===== src/rtl/vga_timing_pkg.sv =====
// rtl/vga_timing_pkg.sv - default 640x480@60 raster constants and window helpers
package vga_timing_pkg;

  localparam int TICK_DIV_DEF  = 4;
  localparam int H_DISPLAY_DEF = 640;
  localparam int H_FRONT_DEF   = 16;
  localparam int H_SYNC_DEF    = 96;
  localparam int H_BACK_DEF    = 48;
  localparam int V_DISPLAY_DEF = 480;
  localparam int V_FRONT_DEF   = 10;
  localparam int V_SYNC_DEF    = 2;
  localparam int V_BACK_DEF    = 33;

  localparam int COORD_W = 10;

  typedef logic [COORD_W-1:0] coord_t;

  function automatic int span_total(input int display, input int front,
                                    input int sync, input int back);
    return display + front + sync + back;
  endfunction

  localparam int H_TOTAL_DEF = span_total(H_DISPLAY_DEF, H_FRONT_DEF, H_SYNC_DEF, H_BACK_DEF);
  localparam int V_TOTAL_DEF = span_total(V_DISPLAY_DEF, V_FRONT_DEF, V_SYNC_DEF, V_BACK_DEF);

  // True when pos lies in [lo, lo+len-1]; used for both sync pulses.
  function automatic logic in_window(input coord_t pos, input int lo, input int len);
    return (int'(pos) >= lo) && (int'(pos) < lo + len);
  endfunction

endpackage


===== src/rtl/pixel_tick_div.sv =====
// rtl/pixel_tick_div.sv - free-running clock divider producing one-clk pixel ticks
module pixel_tick_div #(
  parameter int TICK_DIV = 4
) (
  input  logic clk,
  input  logic reset,
  output logic p_tick
);

  localparam int W = (TICK_DIV > 1) ? $clog2(TICK_DIV) : 1;
  localparam logic [W-1:0] DIV_LAST = W'(TICK_DIV - 1);

  logic [W-1:0] div_cnt;

  always_ff @(posedge clk or negedge reset) begin
    if (!reset) begin
      div_cnt <= '0;
    end else if (div_cnt == DIV_LAST) begin
      div_cnt <= '0;
    end else begin
      div_cnt <= div_cnt + W'(1);
    end
  end

  assign p_tick = (div_cnt == DIV_LAST);

endmodule


===== src/rtl/vga_sync.sv =====
// rtl/vga_sync.sv - VGA raster counters with registered sync, video and frame flags
module vga_sync
  import vga_timing_pkg::*;
#(
  parameter int TICK_DIV  = TICK_DIV_DEF,
  parameter int H_DISPLAY = H_DISPLAY_DEF,
  parameter int H_FRONT   = H_FRONT_DEF,
  parameter int H_SYNC    = H_SYNC_DEF,
  parameter int H_BACK    = H_BACK_DEF,
  parameter int V_DISPLAY = V_DISPLAY_DEF,
  parameter int V_FRONT   = V_FRONT_DEF,
  parameter int V_SYNC    = V_SYNC_DEF,
  parameter int V_BACK    = V_BACK_DEF
) (
  input  logic               clk,
  input  logic               reset,
  output logic               p_tick,
  output logic               hsync,
  output logic               vsync,
  output logic               video_on,
  output logic [COORD_W-1:0] pixel_x,
  output logic [COORD_W-1:0] pixel_y,
  output logic               frame_start
);

  localparam int H_TOTAL = span_total(H_DISPLAY, H_FRONT, H_SYNC, H_BACK);
  localparam int V_TOTAL = span_total(V_DISPLAY, V_FRONT, V_SYNC, V_BACK);

  localparam coord_t H_LAST = coord_t'(H_TOTAL - 1);
  localparam coord_t V_LAST = coord_t'(V_TOTAL - 1);

  coord_t h_cnt, v_cnt;
  coord_t h_next, v_next;

  pixel_tick_div #(
    .TICK_DIV (TICK_DIV)
  ) u_tick_div (
    .clk    (clk),
    .reset  (reset),
    .p_tick (p_tick)
  );

  always_comb begin
    h_next = h_cnt;
    v_next = v_cnt;
    if (p_tick) begin
      if (h_cnt == H_LAST) begin
        h_next = '0;
        v_next = (v_cnt == V_LAST) ? '0 : v_cnt + coord_t'(1);
      end else begin
        h_next = h_cnt + coord_t'(1);
      end
    end
  end

  // Counters park at the last position so the first tick after reset lands on (0,0).
  always_ff @(posedge clk or negedge reset) begin
    if (!reset) begin
      h_cnt       <= H_LAST;
      v_cnt       <= V_LAST;
      hsync       <= 1'b1;
      vsync       <= 1'b1;
      video_on    <= 1'b0;
      frame_start <= 1'b0;
    end else begin
      h_cnt       <= h_next;
      v_cnt       <= v_next;
      hsync       <= !in_window(h_next, H_DISPLAY + H_FRONT, H_SYNC);
      vsync       <= !in_window(v_next, V_DISPLAY + V_FRONT, V_SYNC);
      video_on    <= (int'(h_next) < H_DISPLAY) && (int'(v_next) < V_DISPLAY);
      frame_start <= p_tick && (h_next == '0) && (v_next == '0);
    end
  end

  assign pixel_x = h_cnt;
  assign pixel_y = v_cnt;

endmodule


===== config.mk =====
export PLATFORM = ihp-sg13g2
export DESIGN_NAME = vga_sync
export DESIGN_NICKNAME = d
export VERILOG_FILES = /design/src/rtl/vga_timing_pkg.sv /design/src/rtl/pixel_tick_div.sv /design/src/rtl/vga_sync.sv
export SDC_FILE = /design/constraint.sdc
export NUM_CORES = 1
export LEC_CHECK = 0
export ABC_AREA = 1
export BUFFER_PORTS_ARGS = -buffer_cell sg13g2_buf_2
export CAP_MARGIN = 30
export CORE_UTILIZATION = 52
export CTS_BUF_LIST = sg13g2_buf_8
export DETAILED_ROUTE_END_ITERATION = 8
export GPL_ROUTABILITY_DRIVEN = 0
export PLACE_DENSITY = 0.78
export SYNTH_ARGS = -nofsm -noshare
export SYNTH_HDL_FRONTEND = slang
export SYNTH_SLANG_ARGS = --single-unit

===== constraint.sdc =====
create_clock -name clk -period 1.7 [get_ports clk]
set_input_delay 0.34 -clock clk [delete_from_list [all_inputs] [get_ports clk]]
set_output_delay 0.34 -clock clk [all_outputs]
set_load 0.005 [all_outputs]

==> results of run 1 <==
-- final timing paths --
check                                         to                   from  cells past startpoint
max in group asynchronous             pixel_x[6]                  reset                      3
min in group asynchronous             pixel_y[7]                  reset                      1
setup reg to reg                     frame_start  u_tick_div.div_cnt[0]                     13
setup / recovery                     frame_start  u_tick_div.div_cnt[0]                     13
hold reg to reg            u_tick_div.div_cnt[0]  u_tick_div.div_cnt[0]                      1
hold / removal             u_tick_div.div_cnt[0]  u_tick_div.div_cnt[0]                      1
-- where the power goes --
group	internal [mW]	switching, mW
clock	0.221	0.142
sequential	0.799	0
combinational	0.00241	0.00806
total	1.02	0.150
-- registers in the layout, indices dropped and copies added, names as in the netlist --
signal	flops
video_on	1
pixel_y	10
hsync	1
vsync	1
u_tick_div.div_cnt	2
pixel_x	10
frame_start	1
-- area by class of cell --
| class | instances | area, µm² | share of cell area (%) |
|---|---|---|---|
| Clock buffer | 5 | 118 | 4.08 |
| Inverter | 34 | 185 | 6.40 |
| Clock inverter | 2 | 10.9 | 0.377 |
| Sequential cell | 26 | 1280 | 44.2 |
| Timing Repair Buffer | 43 | 381 | 13.2 |
| Multi-Input combinational cell | 100 | 918 | 31.8 |
-- stage by stage --
stage	setup slack, ps	instance area, µm²
floorplan	232	2360
global placement	104	2650
detailed placement	13.2	2650
CTS	16.8	2770
global route	-72.8	2890
finish	59.8	2890
-- what timing repair did --
action	4_1_cts	5_1_grt
setup endpoints to repair	0	6
resized for setup	0	6
setup buffers	0	11
hold buffers	0	0
-- worst max-delay path, cell delays in order (launching register included) --
cell and delay [ps]:
sg13g2_dfrbpq_2 190, sg13g2_nand2_2 70, sg13g2_nor3_2 140, sg13g2_nand3_1 110, sg13g2_buf_4 100, sg13g2_nor3_2 100
sg13g2_nand4_1 150, sg13g2_buf_4 120, sg13g2_nor3_2 150, sg13g2_nand3_1 130, sg13g2_nand2_1 70, sg13g2_nand2_2 60
sg13g2_nand2_2 50, sg13g2_nor2b_1 90
-- cell families (layout without fill, tap and decap cells) --
logic type	count (synthesis)	count (layout)
simple gates	89	89
xor+xnor	8	8
buf+inv	34	84
flops	26	26
compound gates	3	3
-- cell usage after synthesis --
| cell type | n |
|---|---|
| sg13g2_a21oi_1 | 2 |
| sg13g2_and2_1 | 2 |
| sg13g2_dfrbpq_1 | 26 |
| sg13g2_inv_1 | 34 |
| sg13g2_nand2_1 | 36 |
| sg13g2_nand2_2 | 3 |
| sg13g2_nand2b_1 | 3 |
| sg13g2_nand3_1 | 16 |
| sg13g2_nand4_1 | 3 |
| sg13g2_nor2_1 | 13 |
| sg13g2_nor2b_1 | 4 |
| sg13g2_nor3_1 | 3 |
| sg13g2_nor3_2 | 3 |
| sg13g2_nor4_1 | 3 |
| sg13g2_o21ai_1 | 1 |
| sg13g2_xnor2_1 | 6 |
| sg13g2_xor2_1 | 2 |
-- routing by layer --
metal	routed length [µm]	vias up	track usage, %	part of all wire [%]
Metal3	1780	33	9.28	42
Metal4	150	0	0	3.6
Metal5	0	-	0	0
Metal1	-	615	-	-
Metal2	2290	505	15.4	54
==> flow_summary_export.csv, run 1 <==
group,metric,value,unit
run_status,outcome,"completed",
finish,diodes,0,
synthesis,mapped_avg_cell_area,14.7,µm²
synthesis,post_synth_and_or_nand_nor_area_fraction,32.1,%
route,totalWireLength,4.22,mm
route,dr_total_vias,1153,
sta,timing.final.hold_violations,0,
synthesis,synth_seq_cells,26,
critical_path,data_required_time_of_the_critical_path,1720,ps
synthesis,synthesized_area_fraction_occupied_by_xor_and_xnor_cells,4.92,%
synthesis,synth_top_cell_by_area,"sg13g2_dfrbpq_1",
pwr,power_per_cell_area,406,nW/µm²
finish,area_growth,22.5,%
clocking,cts_h_tree_depth,2,
global_routing,initial_antenna_violation_count,0,
clocking,clkSinkCount,26,
placed_design,detailed_place_hpwl,3.25,mm
critical_path,cp_max_fo,4,
critical_path,criticalPathCategory,"flop to flop",
placed_design,placement.io_buffers,26,
synthesis,syn-num-nets,162,
clocking,numCtsBuffers,5,
placed_design,dpl.cell_count,192,
global_routing,grt_pass1_wl,6.78,mm
sta,timing.final.setup_violations,0,
synthesis,synth_mux_area_share,0,%
floorplan,die_footprint,10500,µm²
global_routing,grt_start_max_net_pins,9,
synthesis,synth_compound_area_share,1.15,%
sta,worst_pin_slew,233,ps
critical_path,worstPathArrival,1660,ps
sta,clock.fmax,0.610,GHz
route,detail_route.drc_violations,0,
flow_run,max-cap-violations,0,
synthesis,ys_types,17,
floorplan,floorplan.tapcells,0,
synthesis,syn-instance-count,160,
clocking,clock_tree.root_cell,"sg13g2_buf_8",
finish,design.final.nets,212,
finish,layout-drive-gt1-share,21.9,%
floorplan,floorplan.rows,17,
route,route.detailed.wl_per_inst,20.1,µm
synthesis,synth_area,2360,µm²
synthesis,synth_top_cells_by_area,"sg13g2_dfrbpq_1, sg13g2_nand2_1, sg13g2_inv_1",
critical_path,critical_path.startpoint_type,"flop",
finish,post_layout_nonfiller_instances,210,
synthesis,seq_area_frac_synth,54.0,%
floorplan,boundary_pin_count,27,
finish,most-common-layout-cells,"sg13g2_inv_1, sg13g2_nand2_1, sg13g2_buf_2",
global_routing,groute.usage.overall,5.97,%
pwr,peakVddDrop,4.63,mV
synthesis,yosys_warnings,1,
clocking,clk_transition_reported_paths,30,ps
sta,timing.hold.ws,256,ps
clocking,worstSkewPairLatency,140,ps
sta,drv_fanout,0,
floorplan,core,4290,µm²
pwr,design_power_total,1.17,mW
route,ant_nets,0,
sta,normalized_max_slew_margin,90.7,%
sta,grt_setup_unrepaired,"true",
synthesis,main_combinational_cell_family_by_area_after_synthesis,"simple AND/OR/NAND/NOR gates",
route,avgViaCountPerCell,5.49,
global_routing,via_count_of_the_first_global_routing_pass,1119,
clocking,clock_tree.buffer_depth,2,
sta,final_period_minus_worst_setup_slack,1640,ps
finish,number_of_fill_cells,208,
sta,final.setup_skew,1.97,ps
clocking,tritoncts,"built",
floorplan,chipHeight,102,µm
global_routing,gr-total-overflow,0,
critical_path,reg2reg_setup_slack,60,ps
floorplan,start_util,55.0,%
route,drt_first_pass_iters,4,
floorplan,die_w,102,µm
finish,utilization,67.4,%
min_path,hold_path.class,"flop to flop",
sta,post-route-period-util,96.5,%
sta,final.setup.tns,0,ps
critical_path,worstSetupEndpointType,"flop",
synthesis,post-synth-top-area-fraction,54.0,%
pwr,leakage,105,nW
sta,drv_slew,0,
route,drt_iter0_drc,96,
(Power assumes the default switching activity.)
==> inputs of run 2 (changes only) <==
- CELL_PAD_IN_SITES_DETAIL_PLACEMENT: default -> 0
- CELL_PAD_IN_SITES_GLOBAL_PLACEMENT: default -> 2
- CORE_UTILIZATION: 52 -> 36
- PLACE_DENSITY: 0.78 -> 0.84
==> run 2 against run 1 <==
  * Clock skew hardly changed
  * Cell area hardly changed
  * Die area is 28% higher
  * Power is 0.72% higher
  * Sequential power hardly changed
  * Hold slack better by 61 ps
  * First-iteration DRC count is 42% lower
  * Cell count is 0.95% higher
  * Flip-flop and latch count stayed put
  * Utilization is 22 points lower
  * Register-to-register slack hardly changed
  * Routed wire length is 4.1% higher
  * Largest cell class unchanged
  * Largest power group unchanged
==> flow_summary_export.csv, run 2 (same netlist as run 1, synthesis figures left out) <==
group,metric,value,unit
placed_design,place_area,2670,µm²
route,route.detailed.wl_per_inst,20.7,µm
critical_path,cp_max_fo,4,
pwr,peakVddDrop,2.68,mV
pwr,leakage,227,nW
pwr,p_clk_share,31.5,%
clocking,clkSinkCount,26,
route,ant_nets,0,
clocking,clk_transition_reported_paths,30,ps
global_routing,grt_start_max_net_pins,9,
floorplan,die_w,116,µm
critical_path,worstSetupEndpointType,"flop",
finish,area_growth,22.5,%
critical_path,worstPathArrival,1660,ps
clocking,clock_tree.buffer_depth,2,
finish,most-common-layout-cells,"sg13g2_inv_1, sg13g2_nand2_1, sg13g2_buf_2",
critical_path,worst_reg2reg_startpoint,"u_tick_div.div_cnt[1]",
placed_design,detailed_place_hpwl,3.48,mm
route,avgViaCountPerCell,5.14,
critical_path,critical_path.startpoint_type,"flop",
pwr,pwr-share-comb,0.9,%
floorplan,die_footprint,13400,µm²
global_routing,initial_antenna_violation_count,0,
sta,clock.fmax,0.614,GHz
sta,grt_setup_unrepaired,"true",
min_path,hold_start,"pixel_x[3]",
clocking,clock_tree.root_cell,"sg13g2_buf_8",
sta,timing.final.setup_violations,0,
global_routing,groute.usage.overall,4.70,%
floorplan,chipHeight,116,µm
placed_design,placement.io_buffers,26,
pwr,seq_power_share,67.6,%
finish,final_area,2890,µm²
floorplan,core,6400,µm²
global_routing,gr-total-overflow,0,
route,detail_route.drc_violations,0,
sta,final.setup_skew,2.33,ps
floorplan,floorplan.rows,21,
pwr,power_per_cell_area,409,nW/µm²
floorplan,start_util,36.8,%
sta,drv_slew,0,
finish,layout-drive-gt1-share,20.8,%
sta,timing.final.hold_violations,0,
pwr,intPower,1.02,mW
critical_path,data_required_time_of_the_critical_path,1730,ps
sta,normalized_max_slew_margin,90.8,%
route,drt_first_pass_iters,4,
finish,design.final.nets,214,
floorplan,floorplan.tapcells,0,
critical_path,criticalPathCategory,"flop to flop",
pwr,netSwitchingFraction,13.4,%
clocking,cts_h_tree_depth,2,
global_routing,grt_pass1_wl,7.01,mm
route,totalWireLength,4.40,mm
global_routing,via_count_of_the_first_global_routing_pass,1174,
pwr,net_switching,0.159,mW
clocking,holdBufCountCts,0,
flow_run,max-cap-violations,0,
min_path,hold_path.class,"flop to flop",
sta,worst_pin_slew,231,ps
clocking,worstSkewPairLatency,140,ps
route,drt_iter0_drc,56,
clocking,numCtsBuffers,5,
pwr,design_power_total,1.18,mW
floorplan,boundary_pin_count,27,
route,dr_total_vias,1090,
sta,drv_fanout,0,
sta,final_period_minus_worst_setup_slack,1630,ps
finish,diodes,0,
critical_path,timing.critical_path.from,"u_tick_div.div_cnt[1]",
clocking,tritoncts,"built",
sta,post-route-period-util,95.8,%
run_status,outcome,"completed",
==> run 2: metal layers <==
metal,global-route usage [%],wire (µm)
Metal2,12.5,2560
Metal3,7.00,1780
Metal4,0,55
Metal5,0,0
==> run 2: critical path, cell delays in order (launching register included) <==
cell	delay [ps]
sg13g2_dfrbpq_2	190
sg13g2_nand2_2	70
sg13g2_nor3_2	120
sg13g2_nand3_1	160
sg13g2_nor3_2	150
sg13g2_nand4_1	120
sg13g2_buf_4	120
sg13g2_nor3_2	140
sg13g2_xor2_1	240
sg13g2_buf_1	120
sg13g2_inv_1	30
sg13g2_nand3_1	40
sg13g2_nor2b_1	30
==> run 2: area by class of cell <==
cell class,instances,area (µm²)
Clock buffer,5,118
Inverter,34,185
Fill cell,423,3510
Sequential cell,26,1280
Timing Repair Buffer,45,383
Clock inverter,2,10.9
Multi-Input combinational cell,100,914
==> run 2: stage by stage <==
stage	utilization, %	TNS [ps]	hold WS [ps]	std cells	setup slack (ps)
finish	45.1	0	317	212	72.2
global route	45.1	-119	339	212	-51.9
CTS	43.9	0	292	204	76.9
detailed placement	41.7	-13.2	283	196	-13.2
global placement	41.7	0	269	196	17.3
floorplan	-	0	258	160	232
==> run 2: timing repair <==
item / 4_1_cts / 5_1_grt
endpoints found under the hold margin: 0 / 0
pin swaps: 1 / 9
resized for setup: 0 / 5
setup buffers: 1 / 8
setup endpoints to repair: 2 / 3
==> run 2: worst paths after layout <==
check	endpoint	slack, ps	depth (start not counted)
setup reg to reg	frame_start	70	12
setup / recovery	frame_start	70	12
hold reg to reg	pixel_x[3]	320	2
min in group asynchronous	vsync	430	1
hold / removal	pixel_x[3]	320	2
max in group asynchronous	pixel_x[3]	850	3
==> run 2: power groups by stage <==
| stage | logic (mW) | registers (mW) | clock network [mW] |
|---|---|---|---|
| detailed placement | 0.0106 | 0.805 | 0 |
| CTS | 0.0106 | 0.798 | 0.378 |
| global route | 0.0115 | 0.798 | 0.400 |
| global placement | 0.0103 | 0.805 | 0 |
| finish | 0.0104 | 0.799 | 0.372 |
| floorplan | 0.0000136 | 0.805 | 0 |
